**config.mk**
```make
export PLATFORM = ihp-sg13g2
export DESIGN_NAME = io_intr_responder
export DESIGN_NICKNAME = d
export VERILOG_FILES = /design/src/rtl/io_pkg.sv /design/src/rtl/io_reload_timer.sv /design/src/rtl/io_intr_responder.sv
export SDC_FILE = /design/constraint.sdc
export NUM_CORES = 1
export LEC_CHECK = 0
export ABC_CLOCK_PERIOD_IN_PS = 1850
export BUFFER_PORTS_ARGS = -buffer_cell sg13g2_buf_4
export CAP_MARGIN = 20
export CORE_MARGIN = 24
export CORE_UTILIZATION = 40
export CTS_CLUSTER_SIZE = 8
export DETAILED_ROUTE_END_ITERATION = 12
export GPL_TIMING_DRIVEN = 0
export PLACE_DENSITY_LB_ADDON = 0.05
export REMOVE_ABC_BUFFERS = 1
export SLEW_MARGIN = 20
export SYNTH_ARGS = -nofsm -noshare
export SYNTH_HDL_FRONTEND = slang
export SYNTH_SLANG_ARGS = --single-unit
```
**constraint.sdc**
```tcl
create_clock -name clk -period 1.85 [get_ports clk]
set_input_delay 0.0925 -clock clk [delete_from_list [all_inputs] [get_ports clk]]
set_output_delay 0.0925 -clock clk [all_outputs]
set_load 0.02 [all_outputs]
```
**src/rtl/io_pkg.sv**
```systemverilog
// Shared constants for the interrupt-responder peripheral: register map,
// CTRL/STATUS bit positions and the handshake FSM encoding.
package io_pkg;

    // Word offsets inside the 16-byte register window (addr[3:2]).
    localparam logic [1:0] REG_DATA   = 2'd0;
    localparam logic [1:0] REG_RELOAD = 2'd1;
    localparam logic [1:0] REG_CTRL   = 2'd2;
    localparam logic [1:0] REG_STATUS = 2'd3;

    // CTRL bits. SW_EVT is a write-only strobe and is never stored.
    localparam int CTRL_TIMER_EN = 0;
    localparam int CTRL_INT_EN   = 1;
    localparam int CTRL_SW_EVT   = 2;

    // STATUS bits.
    localparam int STAT_PENDING   = 0;
    localparam int STAT_OVERFLOW  = 1;
    localparam int STAT_CNT_LSB   = 4;
    localparam int STAT_STATE_LSB = 8;

    // Interrupt handshake states; the code is visible in STATUS[10:8].
    typedef enum logic [2:0] {
        ST_IDLE = 3'd0,
        ST_REQ  = 3'd1,
        ST_ACK  = 3'd2
    } state_e;

endpackage

```
**src/rtl/io_reload_timer.sv**
```systemverilog
// Free-running reload timer: counts RELOAD down to zero, emits a one-cycle
// event and reloads, giving one event every RELOAD+1 cycles while enabled.
module io_reload_timer (
    input  logic        clk,
    input  logic        reset,
    input  logic        timer_en,
    input  logic [31:0] reload,
    output logic        event_pulse
);

    logic [31:0] tcnt;
    logic        armed;

    // A zero reload value disables events even when the timer is enabled.
    assign armed       = timer_en && (reload != 32'd0);
    assign event_pulse = armed && (tcnt == 32'd0);

    // Down-counter: track RELOAD while idle, reload on expiry, else decrement.
    // NOTE: sequential state uses non-blocking assignments so every flop samples pre-edge values.
    always_ff @(posedge clk) begin
        if (!reset) begin
            tcnt <= '0;
        end else if (!armed || event_pulse) begin
            tcnt <= reload;
        end else begin
            tcnt <= tcnt - 32'd1;
        end
    end

endmodule

```
**src/rtl/io_intr_responder.sv**
```systemverilog
// Memory-mapped interrupt responder: a 4-register window on the CPU data bus,
// a saturating pending-event counter fed by a reload timer and software
// strobes, and the intr/int_ack handshake FSM that services those events.
module io_intr_responder
    import io_pkg::*;
#(
    parameter logic [31:0] BASE_ADDR = 32'hFFFF_0000,
    parameter int          CNT_W     = 4
) (
    input  logic        clk,
    input  logic        reset,
    input  logic        dm_cs,
    input  logic        dm_wr,
    input  logic        dm_rd,
    input  logic [31:0] addr,
    input  logic [31:0] din,
    input  logic        int_ack,
    output logic [31:0] DY,
    output logic        intr
);

    localparam logic [CNT_W+1:0] CNT_MAX_EXT = {2'b00, {CNT_W{1'b1}}};

    logic [31:0]      data_q;
    logic [31:0]      reload_q;
    logic [1:0]       ctrl_q;
    logic [CNT_W-1:0] cnt_q;
    logic             ovf_q;
    state_e           state_q;
    state_e           state_d;

    logic             hit;
    logic [1:0]       sel;
    logic             wr_en;
    logic             rd_en;
    logic             sw_evt;
    logic             tmr_evt;
    logic             service_done;
    logic [1:0]       inc;
    logic [CNT_W+1:0] cnt_sum;
    logic             cnt_sat;
    logic [31:0]      status;
    logic             unused_addr_bits;

    // Byte lanes are not decoded; the whole window is word-accessed.
    assign unused_addr_bits = ^addr[1:0];

    assign hit    = dm_cs && (addr[31:4] == BASE_ADDR[31:4]);
    assign sel    = addr[3:2];
    assign wr_en  = hit && dm_wr;
    assign rd_en  = reset && hit && dm_rd;
    assign sw_evt = wr_en && (sel == REG_CTRL) && din[CTRL_SW_EVT];

    io_reload_timer u_timer (
        .clk        (clk),
        .reset      (reset),
        .timer_en   (ctrl_q[CTRL_TIMER_EN]),
        .reload     (reload_q),
        .event_pulse(tmr_evt)
    );

    // Net counter change: up to two events in, at most one service out.
    assign inc     = {1'b0, tmr_evt} + {1'b0, sw_evt};
    assign cnt_sum = {2'b00, cnt_q} + {{CNT_W{1'b0}}, inc}
                   - {{(CNT_W + 1){1'b0}}, service_done};
    assign cnt_sat = (cnt_sum > CNT_MAX_EXT);

    // Software-visible registers; SW_EVT is a strobe and is not stored.
    always_ff @(posedge clk) begin
        if (!reset) begin
            data_q   <= '0;
            reload_q <= '0;
            ctrl_q   <= '0;
        end else if (wr_en) begin
            case (sel)
                REG_DATA:   data_q   <= din;
                REG_RELOAD: reload_q <= din;
                REG_CTRL:   ctrl_q   <= din[1:0];
                default:    ;
            endcase
        end
    end

    // Pending-event counter with saturation; overflow is sticky and W1C,
    // with a fresh overflow winning over a same-cycle clear.
    always_ff @(posedge clk) begin
        if (!reset) begin
            cnt_q <= '0;
            ovf_q <= 1'b0;
        end else begin
            cnt_q <= cnt_sat ? CNT_MAX_EXT[CNT_W-1:0] : cnt_sum[CNT_W-1:0];
            if (cnt_sat) begin
                ovf_q <= 1'b1;
            end else if (wr_en && (sel == REG_STATUS) && din[STAT_OVERFLOW]) begin
                ovf_q <= 1'b0;
            end
        end
    end

    // Handshake state register.
    always_ff @(posedge clk) begin
        if (!reset) begin
            state_q <= ST_IDLE;
        end else begin
            state_q <= state_d;
        end
    end

    // Handshake next-state and Moore outputs; service completes when the
    // CPU releases int_ack, and only an unacknowledged request can be withdrawn.
    // NOTE: every always_comb output gets a default first so no path infers a latch.
    always_comb begin
        state_d      = state_q;
        intr         = 1'b0;
        service_done = 1'b0;
        case (state_q)
            ST_IDLE: begin
                if (ctrl_q[CTRL_INT_EN] && (cnt_q != '0)) state_d = ST_REQ;
            end
            ST_REQ: begin
                intr = 1'b1;
                if (!ctrl_q[CTRL_INT_EN]) state_d = ST_IDLE;
                else if (int_ack)         state_d = ST_ACK;
            end
            ST_ACK: begin
                if (!int_ack) begin
                    service_done = 1'b1;
                    state_d      = ST_IDLE;
                end
            end
            default: state_d = ST_IDLE;
        endcase
    end

    // STATUS image assembled from live state.
    always_comb begin
        status                               = '0;
        status[STAT_PENDING]                 = (cnt_q != '0);
        status[STAT_OVERFLOW]                = ovf_q;
        status[STAT_CNT_LSB +: CNT_W]        = cnt_q;
        status[STAT_STATE_LSB +: 3]          = state_q;
    end

    // Combinational read port; zero whenever not selected or held in reset.
    always_comb begin
        DY = '0;
        if (rd_en) begin
            case (sel)
                REG_DATA:   DY = data_q;
                REG_RELOAD: DY = reload_q;
                REG_CTRL:   DY = {30'd0, ctrl_q};
                default:    DY = status;
            endcase
        end
    end

endmodule

```
==> results.txt, run 1 <==
----------------------------------------------------
[Timing]
  Sum of negative setup slack ... 0 ns
  Minimum clock period after layout ... approximately 1.7 ns
  Highest Clock Rate ... 591 MHz
  Finish-stage setup viols ... 0
  Final hold vios ... 0
  Transition time at the pin with the least slew margin ... between 0.2 and 0.3 ns
  Pins over their fanout limit ... 1
  Setup ws final ... around 0.16 ns
  Setup repair after global routing missed its margin ... yes
  Number of max-slew violations in the final report ... 0
  Worst-case headroom to the max-slew limit ... 0.884
  Final worst clock skew ... 0.00829 ns
  Final period utilization ... 0.914

[Yosys]
  Per-instance average area after synthesis ... 16.1 µm²
  Number of warnings printed during yosys synthesis ... 1
  Combined area of all synthesized cells ... about 11000 µm²
  Primary flip-flop cell chosen by synthesis mapping ... sg13g2_dfrbpq_1
  Number of storage elements in the synthesis netlist ... approximately 110
  Synth cell types ... 39
  Share of synthesized area occupied by flip-flops and latches ... 0.462
  Number of instances in the synthesized netlist ... around 690

[Clocking]
  CTS Buf Count ... 17
  CTS Root Buffer Type ... sg13g2_buf_8
  Clock sinks ... roughly 110
  Clock transition at the register clock pins on the worst setup and hold paths after CTS ... 0.03 ns
  CTS H-tree lvls ... 4
  Clock tree from TritonCTS ... done
  Largest buffer count on any clock path ... 2
  Clock latency on the worst-skew pair ... approximately 0.30 ns

[Routing]
  Total wirelength of the detailed-routed design ... ~25000 µm
  Via density per instance ... ~5.6
  DR WL/cell ... roughly 26 µm
  DRC violation total after the first TritonRoute iteration ... 218
  Metal3 WL ... around 11000 µm
  Number of design rule violations left after detail routing ... 0
  1st-pass router iterations ... 4
  Metal4 Routed Length ... about 370 µm
  Metal2 WL ... around 14000 µm
  Routed via count ... ~5500
  ANT nets after route ... 0

[Floorplanning]
  Placeable core region ... about 27000 µm²
  Number of tap instances ... 0
  Starting density of the core ... 0.411
  Die height ... roughly 210 µm
  Std cell rows ... 43
  Area of the die ... 46100 µm²
  Boundary pin count ... around 100
  Die width ... 215 µm

[Finish]
  Count of filler cells inserted in the layout ... approximately 1600
  Highest-count cells in the layout ignoring fill and taps ... 105 x sg13g2_dfrbpq_1, 105 x sg13g2_tiehi, 102 x sg13g2_buf_4, 84 x sg13g2_a21oi_1, 68 x sg13g2_nor2_1
  Core utilization of the finished layout ... 0.543
  Synth-to-layout area growth ... 32.2%
  Number of nets at the end of the flow ... around 1000
  Diodes inserted ... 0
  Register cell area after layout ... about 5100 µm²
  Combined area of the multi-input logic cells ... 5400 µm²
  Share of post-route cells with drive strength above 1 ... 0.155

[Pwr]
  Leakage power summed over all cells ... about 860 nW
  Power per cell area ... approximately 360 nW/µm²
  Worst VDD drop ... about 9000 µV

[Run]
  Max capacitance violation total ... 0

[Worst hold path]
  Start point of the worst min-delay path ... reset
  Path type of the worst min-delay path ... in -> reg
  Hold endpoint ... u_timer.tcnt[1]
  Worst hold path cell count ... 3

[Worst setup path]
  Logic depth of the worst register-to-register path ... 9
  Reg2Reg Launch Point ... reload_q[5]
  Data arrival time of the critical path ... 1.87 ns
  Start-to-end type of the worst setup path ... reg -> reg
  Element type at the critical path start ... register
  Type of destination of the critical path ... register
  Maximum fanout along the worst path ... 8
  FF-to-FF setup slack ... about 0.16 ns
  Capturing point of the worst reg2reg path ... u_timer.tcnt[27]
  Worst path required time ... between 2 and 2.5 ns

[Global route]
  Global-route wire length before repair ... between 30000 and 40000 µm
  Pin count of the biggest net entering global routing ... 17
  Total GRT Usage ... 0.0744
  Via count of the first global-routing pass ... between 5000 and 6000
  Initial antenna violation count ... 0
  Total grt overflow ... 0

[Run status]
  Result of the run ... finished with violations
  Violations in the final reports ... max-fanout violations

[Placement]
  Count of buffers inserted at the top-level ports ... 100
  Global placer's final weighted congestion ... between 0.5 and 0.6
  DPL Wire Length ... around 20000 µm
  Post-Place Worst Slack ... -0.919 ns

----------------------------------------------------
per-stage QoR:
stage	hold slack, ns	power [mW]	area, µm²	instances
6_report	0.115	5.29	14700	975
5_1_grt	0.108	5.42	14700	975
4_1_cts	0.108	5.32	14600	968
3_5_place_dp	0.262	3.29	13200	908
3_3_place_gp	0.255	3.27	12800	845
2_1_floorplan	0.174	3.15	11300	745
flip-flops by register name (all words and copies together), names as in the netlist:
name          cells
ovf_q             1
ctrl_q            2
reload_q         32
state_q           2
data_q           32
u_timer.tcnt     32
cnt_q             4
routing by layer:
| layer | global-route usage | vias to the layer above | share of wire |
|---|---|---|---|
| Metal4 | 0.00183 | 0 | 0.015 |
| Metal2 | 0.186 | 2489 | 0.55 |
| Metal1 | - | 2937 | - |
| Metal5 | 0 | - | 0 |
| Metal3 | 0.117 | 60 | 0.43 |
power breakdown:
part | total [mW] | switching (mW) | internal [mW]
Combinational | 0.237 | 0.112 | 0.125
Clock | 1.98 | 0.676 | 1.31
Sequential | 3.07 | 0.000000000346 | 3.07
worst max-delay path, cell delays in order, from the launching register on:
cell and delay, ns:
sg13g2_dfrbpq_1 0.22, sg13g2_nor4_1 0.21, sg13g2_and4_1 0.22, sg13g2_a21oi_2 0.14
sg13g2_nor2b_1 0.11, sg13g2_buf_1 0.14, sg13g2_buf_2 0.16, sg13g2_buf_2 0.14
sg13g2_o21ai_1 0.16, sg13g2_a21oi_1 0.06
final cells by class:
class | instances | area share
Clock buffer | 17 | 0.0509
Clock inverter | 7 | 0.00259
Inverter | 10 | 0.00419
Multi-Input combinational cell | 525 | 0.367
Sequential cell | 105 | 0.350
Tie cell | 105 | 0.0518
Timing Repair Buffer | 206 | 0.174
what timing repair did:
action	CTS	global route
setup endpoints to repair	75	55
hold buffers	33	0
hold endpoints to repair	36	0
pin swaps	5	6
setup buffers	4	8
resized for setup	12	7
cell families (layout without fill, tap and decap cells):
| logic type | count (synthesis) | count (layout) | share of synthesized area |
|---|---|---|---|
| xor+xnor | 18 | 18 | 0.0235 |
| simple gates | 335 | 335 | 0.276 |
| buf+inv | 60 | 240 | 0.0567 |
| flops | 105 | 105 | 0.462 |
| compound gates | 130 | 130 | 0.109 |
| mux | 42 | 42 | 0.0722 |
| other cells | 1 | 105 | 0.000652 |
worst max path at each step:
stage / startpoint / endpoint / slack [ns] / depth (start not counted)
after floorplan: addr[12] / reload_q[0] / -0.83 / 6
after global placement: addr[2] / reload_q[18] / -2.23 / 5
after detailed placement: addr[2] / reload_q[14] / -0.92 / 13
after CTS: addr[21] / DY[26] / 0.01 / 10
after global routing: reload_q[5] / u_timer.tcnt[27] / -0.03 / 9
final: reload_q[5] / u_timer.tcnt[27] / 0.16 / 9
synthesized netlist by cell type (all sizes together) (16+ instances only):
cell type,count,area [µm²]
nand4,20,218
o21ai,35,318
mux2,40,728
nor3,18,171
and2,63,572
buf,50,572
a21oi,85,777
nand2,56,406
xnor2,16,232
nand2b,42,386
nor4,24,327
dfrbpq,105,5140
nor2,68,494
Power figures use the tool's default switching activity.
==> inputs of run 2 (changes only) <==
--- a/config.mk
+++ b/config.mk
@@ -9,11 +9,12 @@
 export BUFFER_PORTS_ARGS = -buffer_cell sg13g2_buf_4
 export CAP_MARGIN = 20
 export CORE_MARGIN = 24
-export CORE_UTILIZATION = 40
+export CORE_UTILIZATION = 58
 export CTS_CLUSTER_SIZE = 8
 export DETAILED_ROUTE_END_ITERATION = 12
 export GPL_TIMING_DRIVEN = 0
 export PLACE_DENSITY_LB_ADDON = 0.05
+export RECOVER_POWER = 50
 export REMOVE_ABC_BUFFERS = 1
 export SLEW_MARGIN = 20
 export SYNTH_ARGS = -nofsm -noshare
==> run 2 against run 1 <==
  * The run still ends with max-fanout violations unresolved
  * Power decreased by 14%
  * Via count up 4.5%
  * Critical path depth is 4 higher
  * Non-clock buffer count up 5
  * Register-to-register slack got worse by 0.02 ns
  * Utilization up 24 points
  * Worst setup slack lost 0.042 ns
  * Clock skew fell by 0.0019 ns
  * Clock-buffer cell count unchanged
  * Sequential share of layout area rose by 0.95 points
  * Critical path type is now in -> reg
==> results.txt, run 2 (synthesis results as in run 1) <==
----------------------------------------------------
[Run status]
  Result of the run ... finished with violations (unchanged)
  Violations in the final reports ... max-fanout violations (unchanged)

[Placement]
  Count of buffers inserted at the top-level ports ... 100 (unchanged)
  DPL Wire Length ... 20100 µm (was 20300 µm)
  Placed instance area ... 13200 µm² (about the same)
  Inst Count DP ... 911 (was 908)
  Global placer's final weighted congestion ... 0.527 (was 0.520)

[Clocking]
  Clock sinks ... 105 (unchanged)
  Clock latency on the worst-skew pair ... 0.34 ns (was 0.30 ns)
  Largest buffer count on any clock path ... 2 (unchanged)
  CTS H-tree lvls ... 4 (unchanged)
  CTS Buf Count ... 17 (unchanged)
  CTS Root Buffer Type ... sg13g2_buf_4 (was sg13g2_buf_8)
  Clock transition at the register clock pins on the worst setup and hold paths after CTS ... 0.04 ns (was 0.03 ns)
  Clock tree from TritonCTS ... done (unchanged)

[Routing]
  ANT nets after route ... 0 (unchanged)
  Total wirelength of the detailed-routed design ... 25800 µm (was 25300 µm)
  Via density per instance ... 5.85 (was 5.63)
  DRC violation total after the first TritonRoute iteration ... 343 (was 218)
  1st-pass router iterations ... 4 (unchanged)
  Routed via count ... 5731 (was 5486)
  Number of design rule violations left after detail routing ... 0 (unchanged)
  DR WL/cell ... 26.3 µm (was 25.9 µm)

[Timing]
  Minimum clock period after layout ... 1.73 ns (was 1.69 ns)
  Final period utilization ... 0.937 (was 0.914)
  Transition time at the pin with the least slew margin ... 0.290 ns (about the same)
  Final worst clock skew ... 0.00638 ns (was 0.00829 ns)
  Number of max-slew violations in the final report ... 0 (unchanged)
  Pins over their fanout limit ... 1 (unchanged)
  Worst-case headroom to the max-slew limit ... 0.884 (about the same)
  Setup repair after global routing missed its margin ... no (was yes)
  Finish-stage setup viols ... 0 (unchanged)
  Highest Clock Rate ... 577 MHz (was 591 MHz)
  Final hold vios ... 0 (unchanged)

[Pwr]
  Leakage power summed over all cells ... 344 nW (was 856 nW)
  Worst VDD drop ... 8550 µV (was 9240 µV)
  Power per cell area ... 317 nW/µm² (was 360 nW/µm²)
  Final Power ... 4.54 mW (was 5.29 mW)

[Worst setup path]
  Type of destination of the critical path ... register (unchanged)
  Maximum fanout along the worst path ... 8 (unchanged)
  Start-to-end type of the worst setup path ... in -> reg (was reg -> reg)
  Cell chain of the critical path ... buf_4, buf_1, buf_4, buf_2, inv_2, buf_1, buf_2, nor3_2, buf_2, buf_2, buf_2, mux2_1, and2_1 (was nor4_1, and4_1, a21oi_2, nor2b_1, buf_1, buf_2, buf_2, o21ai_1, a21oi_1)
  Data arrival time of the critical path ... 1.96 ns (was 1.87 ns)
  Worst path required time ... 2.07 ns (was 2.02 ns)
  Reg2Reg Launch Point ... reload_q[12] (was reload_q[5])
  CP most frequent cell ... sg13g2_buf_2 (unchanged)
  Capturing point of the worst reg2reg path ... u_timer.tcnt[27] (unchanged)
  CP max-delay cell ... sg13g2_mux2_1 (was sg13g2_dfrbpq_1)
  Biggest cell delay along the critical path ... 0.19 ns (was 0.22 ns)
  FF-to-FF setup slack ... 0.14 ns (was 0.16 ns)
  Logic depth of the worst register-to-register path ... 9 (unchanged)
  Element type at the critical path start ... input port (was register)

[Floorplanning]
  Starting density of the core ... 0.609 (was 0.411)
  Area of the die ... 34800 µm² (was 46100 µm²)
  Die width ... 187 µm (was 215 µm)
  Boundary pin count ... 103 (unchanged)
  Die height ... 187 µm (was 215 µm)
  Number of tap instances ... 0 (unchanged)
  Placeable core region ... 18300 µm² (was 27100 µm²)
  Std cell rows ... 35 (was 43)

[Finish]
  Design area ... 14300 µm² (was 14700 µm²)
  Synth-to-layout area growth ... 28.7% (was 32.2%)
  Largest regs ... data_q: 32 flops, reload_q: 32 flops, u_timer.tcnt: 32 flops (unchanged)
  Diodes inserted ... 0 (unchanged)
  Non-Filler Instances ... 980 (was 975)
  Share of post-route cells with drive strength above 1 ... 0.143 (was 0.155)
  Number of nets at the end of the flow ... 1045 (was 1040)
  Highest-count cells in the layout ignoring fill and taps ... 105 x sg13g2_dfrbpq_1, 105 x sg13g2_tiehi, 95 x sg13g2_buf_4, 84 x sg13g2_a21oi_1, 74 x sg13g2_buf_1 (was 105 x sg13g2_dfrbpq_1, 105 x sg13g2_tiehi, 102 x sg13g2_buf_4, 84 x sg13g2_a21oi_1, 68 x sg13g2_nor2_1)

[Worst hold path]
  Hold endpoint ... reload_q[10] (was u_timer.tcnt[1])
  Worst hold path cell count ... 3 (unchanged)
  Start point of the worst min-delay path ... reset (unchanged)
  Path type of the worst min-delay path ... in -> reg (unchanged)

[Global route]
  Via count of the first global-routing pass ... 5787 (was 5640)
  Pin count of the biggest net entering global routing ... 17 (unchanged)
  Total grt overflow ... 0 (unchanged)
  Global-route wire length before repair ... 39900 µm (was 38900 µm)
  Total GRT Usage ... 0.101 (was 0.0744)
  Initial antenna violation count ... 0 (unchanged)

[Run]
  Max capacitance violation total ... 0 (unchanged)

----------------------------------------------------
[run 2: cell types whose count changed in the layout (fill, tap and decap cells not counted), moves of 2 or more]
| cell | previous run | this run |
|---|---|---|
| sg13g2_buf_16 | 16 | 0 |
| sg13g2_buf_1 | 59 | 74 |
| sg13g2_buf_2 | 12 | 10 |
| sg13g2_buf_4 | 102 | 95 |
| sg13g2_buf_8 | 1 | 16 |
[run 2: layout make-up]
cell class                      count  area (µm²)
Clock buffer                       17         392
Clock inverter                      7        38.1
Fill cell                         761        3970
Inverter                           10        61.7
Multi-Input combinational cell    525        5390
Sequential cell                   105        5140
Tie cell                          105         762
Timing Repair Buffer              211        2530
[run 2: worst max-delay path by stage]
stage,to,from,slack [ns]
floorplan,reload_q[0],addr[12],-0.83
global placement,reload_q[15],addr[2],-2.01
detailed placement,reload_q[28],addr[2],-1.11
CTS,DY[14],addr[4],0.02
global route,DY[30],addr[4],0.01
finish,reload_q[28],addr[2],0.12
[run 2: where the power goes]
group	internal (mW)	switching [mW]
clock	0.665	0.570
combinational	0.126	0.112
sequential	3.06	0.000000000354
[run 2: stage by stage]
step | setup WS (ns) | hold WS [ns] | util | setup TNS (ns)
finish | 0.117 | 0.0610 | 0.783 | 0
global route | 0.0114 | 0.0580 | 0.783 | 0
CTS | 0.0237 | 0.0638 | 0.779 | 0
detailed placement | -1.11 | 0.269 | 0.724 | -27.70
global placement | -2.01 | 0.253 | 0.698 | -159.32
floorplan | -0.830 | 0.174 | - | -61.24
[run 2: routing by layer]
metal	GRT usage	wire, µm	part of all wire
Metal4	0.00430	1130	0.044
Metal3	0.146	10400	0.40
Metal2	0.270	14200	0.55
Metal5	0	24	0.00093
[run 2: worst max-delay path: cells and delay by family]
| family | cells | cell delay (ns) |
|---|---|---|
| buffers and inverters | 10 | 1.47 |
| muxes | 1 | 0.19 |
| and+or+nand+nor | 2 | 0.18 |
[run 2: timing repair]
item	4_1_cts	5_1_grt
setup buffers	2	10
pin swaps	2	7
hold buffers	33	0
setup endpoints to repair	41	54
hold endpoints to repair	38	0
resized for setup	8	8
gates cloned	0	0
==> inputs of run 3 (changes only) <==
--- a/config.mk
+++ b/config.mk
@@ -13,6 +13,7 @@
 export CTS_CLUSTER_SIZE = 8
 export DETAILED_ROUTE_END_ITERATION = 12
 export GPL_TIMING_DRIVEN = 0
+export MAX_ROUTING_LAYER = Metal4
 export PLACE_DENSITY_LB_ADDON = 0.05
 export RECOVER_POWER = 50
 export REMOVE_ABC_BUFFERS = 1
==> run 3 against run 2 <==
  * Highest routed layer is now Metal4
  * Critical path type unchanged
  * Die area unchanged
  * Utilization unchanged
  * Largest cell class unchanged
  * Register-to-register slack got worse by 0.02 ns
  * The run still ends with max-fanout violations unresolved
  * Final cell count unchanged
  * Power increased by 0.13%
==> results.txt, run 3 (synthesis results as in run 1) <==
----------------------------------------------------
[Timing]
  Setup ws final ... 0.0966 ns (was 0.117 ns)
  Finish-stage setup viols ... 0 (unchanged)
  Transition time at the pin with the least slew margin ... 0.300 ns (was 0.290 ns)
  Final worst clock skew ... 0.00807 ns (was 0.00638 ns)
  Sum of negative setup slack ... 0 ns (unchanged)
  Minimum clock period after layout ... 1.75 ns (was 1.73 ns)
  Worst-case headroom to the max-slew limit ... 0.880 (was 0.884)
  Number of max-slew violations in the final report ... 0 (unchanged)
  Setup repair after global routing missed its margin ... no (unchanged)
  Final hold vios ... 0 (unchanged)
  Highest Clock Rate ... 570 MHz (was 577 MHz)
  Final period utilization ... 0.948 (was 0.937)
  Pins over their fanout limit ... 1 (unchanged)

[Floorplanning]
  Die height ... 187 µm (unchanged)
  Number of tap instances ... 0 (unchanged)
  Area of the die ... 34800 µm² (unchanged)
  Boundary pin count ... 103 (unchanged)
  Die width ... 187 µm (unchanged)
  Starting density of the core ... 0.609 (unchanged)
  Placeable core region ... 18300 µm² (unchanged)
  Std cell rows ... 35 (unchanged)

[Routing]
  Total wirelength of the detailed-routed design ... 25700 µm (was 25800 µm)
  ANT nets after route ... 0 (unchanged)
  DRC violation total after the first TritonRoute iteration ... 368 (was 343)
  Via density per instance ... 5.86 (was 5.85)
  1st-pass router iterations ... 5 (was 4)
  DR WL/cell ... 26.2 µm (was 26.3 µm)
  Number of design rule violations left after detail routing ... 0 (unchanged)
  Routed via count ... 5744 (was 5731)

[Global route]
  Total GRT Usage ... 0.141 (was 0.101)
  Global-route wire length before repair ... 40000 µm (was 39900 µm)
  Via count of the first global-routing pass ... 5816 (was 5787)
  Pin count of the biggest net entering global routing ... 17 (unchanged)
  Total grt overflow ... 0 (unchanged)
  Initial antenna violation count ... 0 (unchanged)

[Finish]
  Design area ... 14300 µm² (unchanged)
  Diodes inserted ... 0 (unchanged)
  Share of post-route cells with drive strength above 1 ... 0.143 (unchanged)
  Synth-to-layout area growth ... 28.7% (unchanged)
  Number of nets at the end of the flow ... 1045 (unchanged)
  Largest regs ... data_q: 32 flops, reload_q: 32 flops, u_timer.tcnt: 32 flops (unchanged)
  Highest-count cells in the layout ignoring fill and taps ... 105 x sg13g2_dfrbpq_1, 105 x sg13g2_tiehi, 95 x sg13g2_buf_4, 84 x sg13g2_a21oi_1, 74 x sg13g2_buf_1 (unchanged)
  Count of filler cells inserted in the layout ... 761 (unchanged)

[Worst setup path]
  Start-to-end type of the worst setup path ... in -> reg (unchanged)
  Top cell family by delay on the critical path ... buffers and inverters (unchanged)
  Element type at the critical path start ... input port (unchanged)
  Cell chain of the critical path ... buf_4, buf_1, buf_4, buf_2, inv_2, buf_1, buf_2, nor3_2, buf_2, buf_2, buf_2, mux2_1, and2_1 (unchanged)
  Instance count on the critical path ... 13 (unchanged)
  Data arrival time of the critical path ... 1.97 ns (was 1.96 ns)
  FF-to-FF setup slack ... 0.12 ns (was 0.14 ns)
  Capturing point of the worst reg2reg path ... u_timer.tcnt[27] (unchanged)
  CP max-delay cell ... sg13g2_buf_4 (was sg13g2_mux2_1)
  CP endpoint ... reload_q[28] (unchanged)
  Type of destination of the critical path ... register (unchanged)
  Worst path required time ... 2.07 ns (about the same)
  Reg2Reg Launch Point ... reload_q[12] (unchanged)
  Maximum fanout along the worst path ... 8 (unchanged)
  Biggest cell delay along the critical path ... 0.19 ns (about the same)
  Count of buffering cells on the critical path with inverters included ... 10 (unchanged)
  Logic depth of the worst register-to-register path ... 9 (unchanged)
  Launching instance or port of the critical path ... addr[2] (unchanged)
  CP most frequent cell ... sg13g2_buf_2 (unchanged)

[Clocking]
  Clock latency on the worst-skew pair ... 0.34 ns (about the same)
  Clock tree from TritonCTS ... done (unchanged)
  CTS Root Buffer Type ... sg13g2_buf_4 (unchanged)
  Largest buffer count on any clock path ... 2 (unchanged)
  CTS H-tree lvls ... 4 (unchanged)
  Clock sinks ... 105 (unchanged)
  Clock transition at the register clock pins on the worst setup and hold paths after CTS ... 0.04 ns (about the same)
  CTS Buf Count ... 17 (unchanged)

[Run]
  Max capacitance violation total ... 0 (unchanged)

[Pwr]
  Leakage power summed over all cells ... 344 nW (unchanged)
  Power per cell area ... 317 nW/µm² (about the same)
  Final Power ... 4.54 mW (about the same)
  Worst VDD drop ... 8480 µV (was 8550 µV)

[Placement]
  Count of buffers inserted at the top-level ports ... 100 (unchanged)
  Post-Place Worst Slack ... -1.11 ns (unchanged)
  DPL Wire Length ... 20100 µm (unchanged)
  Global placer's final weighted congestion ... 0.653 (was 0.527)
  Placed instance area ... 13200 µm² (unchanged)

[Run status]
  Violations in the final reports ... max-fanout violations (unchanged)
  Result of the run ... finished with violations (unchanged)

[Worst hold path]
  Start point of the worst min-delay path ... reset (unchanged)
  Path type of the worst min-delay path ... in -> reg (unchanged)

----------------------------------------------------
==> run 3: power by group <==
part / switching [mW] / internal (mW)
Clock: 0.575 / 0.665
Sequential: 0.000000000354 / 3.06
Combinational: 0.113 / 0.126
==> run 3: stage by stage <==
step,hold WS (ns),utilization,instances
after detailed placement,0.269,0.724,911
final,0.0766,0.783,980
after floorplan,0.174,-,745
after CTS,0.0638,0.779,970
after global placement,0.253,0.698,845
after global routing,0.0580,0.783,980
==> run 3: how the worst min path moves through the flow <==
| stage | endpoint | slack, ns | cells past startpoint |
|---|---|---|---|
| floorplan | state_q[1] | 0.17 | 2 |
| global placement | state_q[1] | 0.25 | 3 |
| detailed placement | state_q[1] | 0.27 | 3 |
| CTS | reload_q[10] | 0.06 | 3 |
| global route | reload_q[10] | 0.06 | 3 |
| finish | reload_q[10] | 0.08 | 3 |
==> run 3: what timing repair did <==
item / in CTS / in global routing
pin swaps: 2 / 7
setup buffers: 2 / 10
resized for setup: 8 / 8
setup endpoints to repair: 41 / 54
hold buffers: 33 / 0
hold endpoints to repair: 38 / 0
==> run 3: cell type report <==
class | instances | area, µm² | area share
inverters | 10 | 61.7 | 0.00431
multi-input cells | 525 | 5390 | 0.377
tie cells | 105 | 762 | 0.0532
clock buffers | 17 | 392 | 0.0274
repair buffers | 211 | 2530 | 0.177
clock inverters | 7 | 38.1 | 0.00266
flip-flops and latches | 105 | 5140 | 0.359
==> run 3: worst min-delay path, delay by kind of cell <==
| kind | cells | cell delay, ns |
|---|---|---|
| and+or+nand+nor | 1 | 0.10 |
| buffers and inverters | 2 | 0.19 |
==> run 3: per-layer routing <==
layer / GRT usage / up-vias / routed length (µm)
Metal1: - / 2937 / -
Metal2: 0.271 / 2613 / 14100
Metal3: 0.145 / 194 / 10400
Metal4: 0.00443 / 0 / 1160
Metal5: - / - / 0
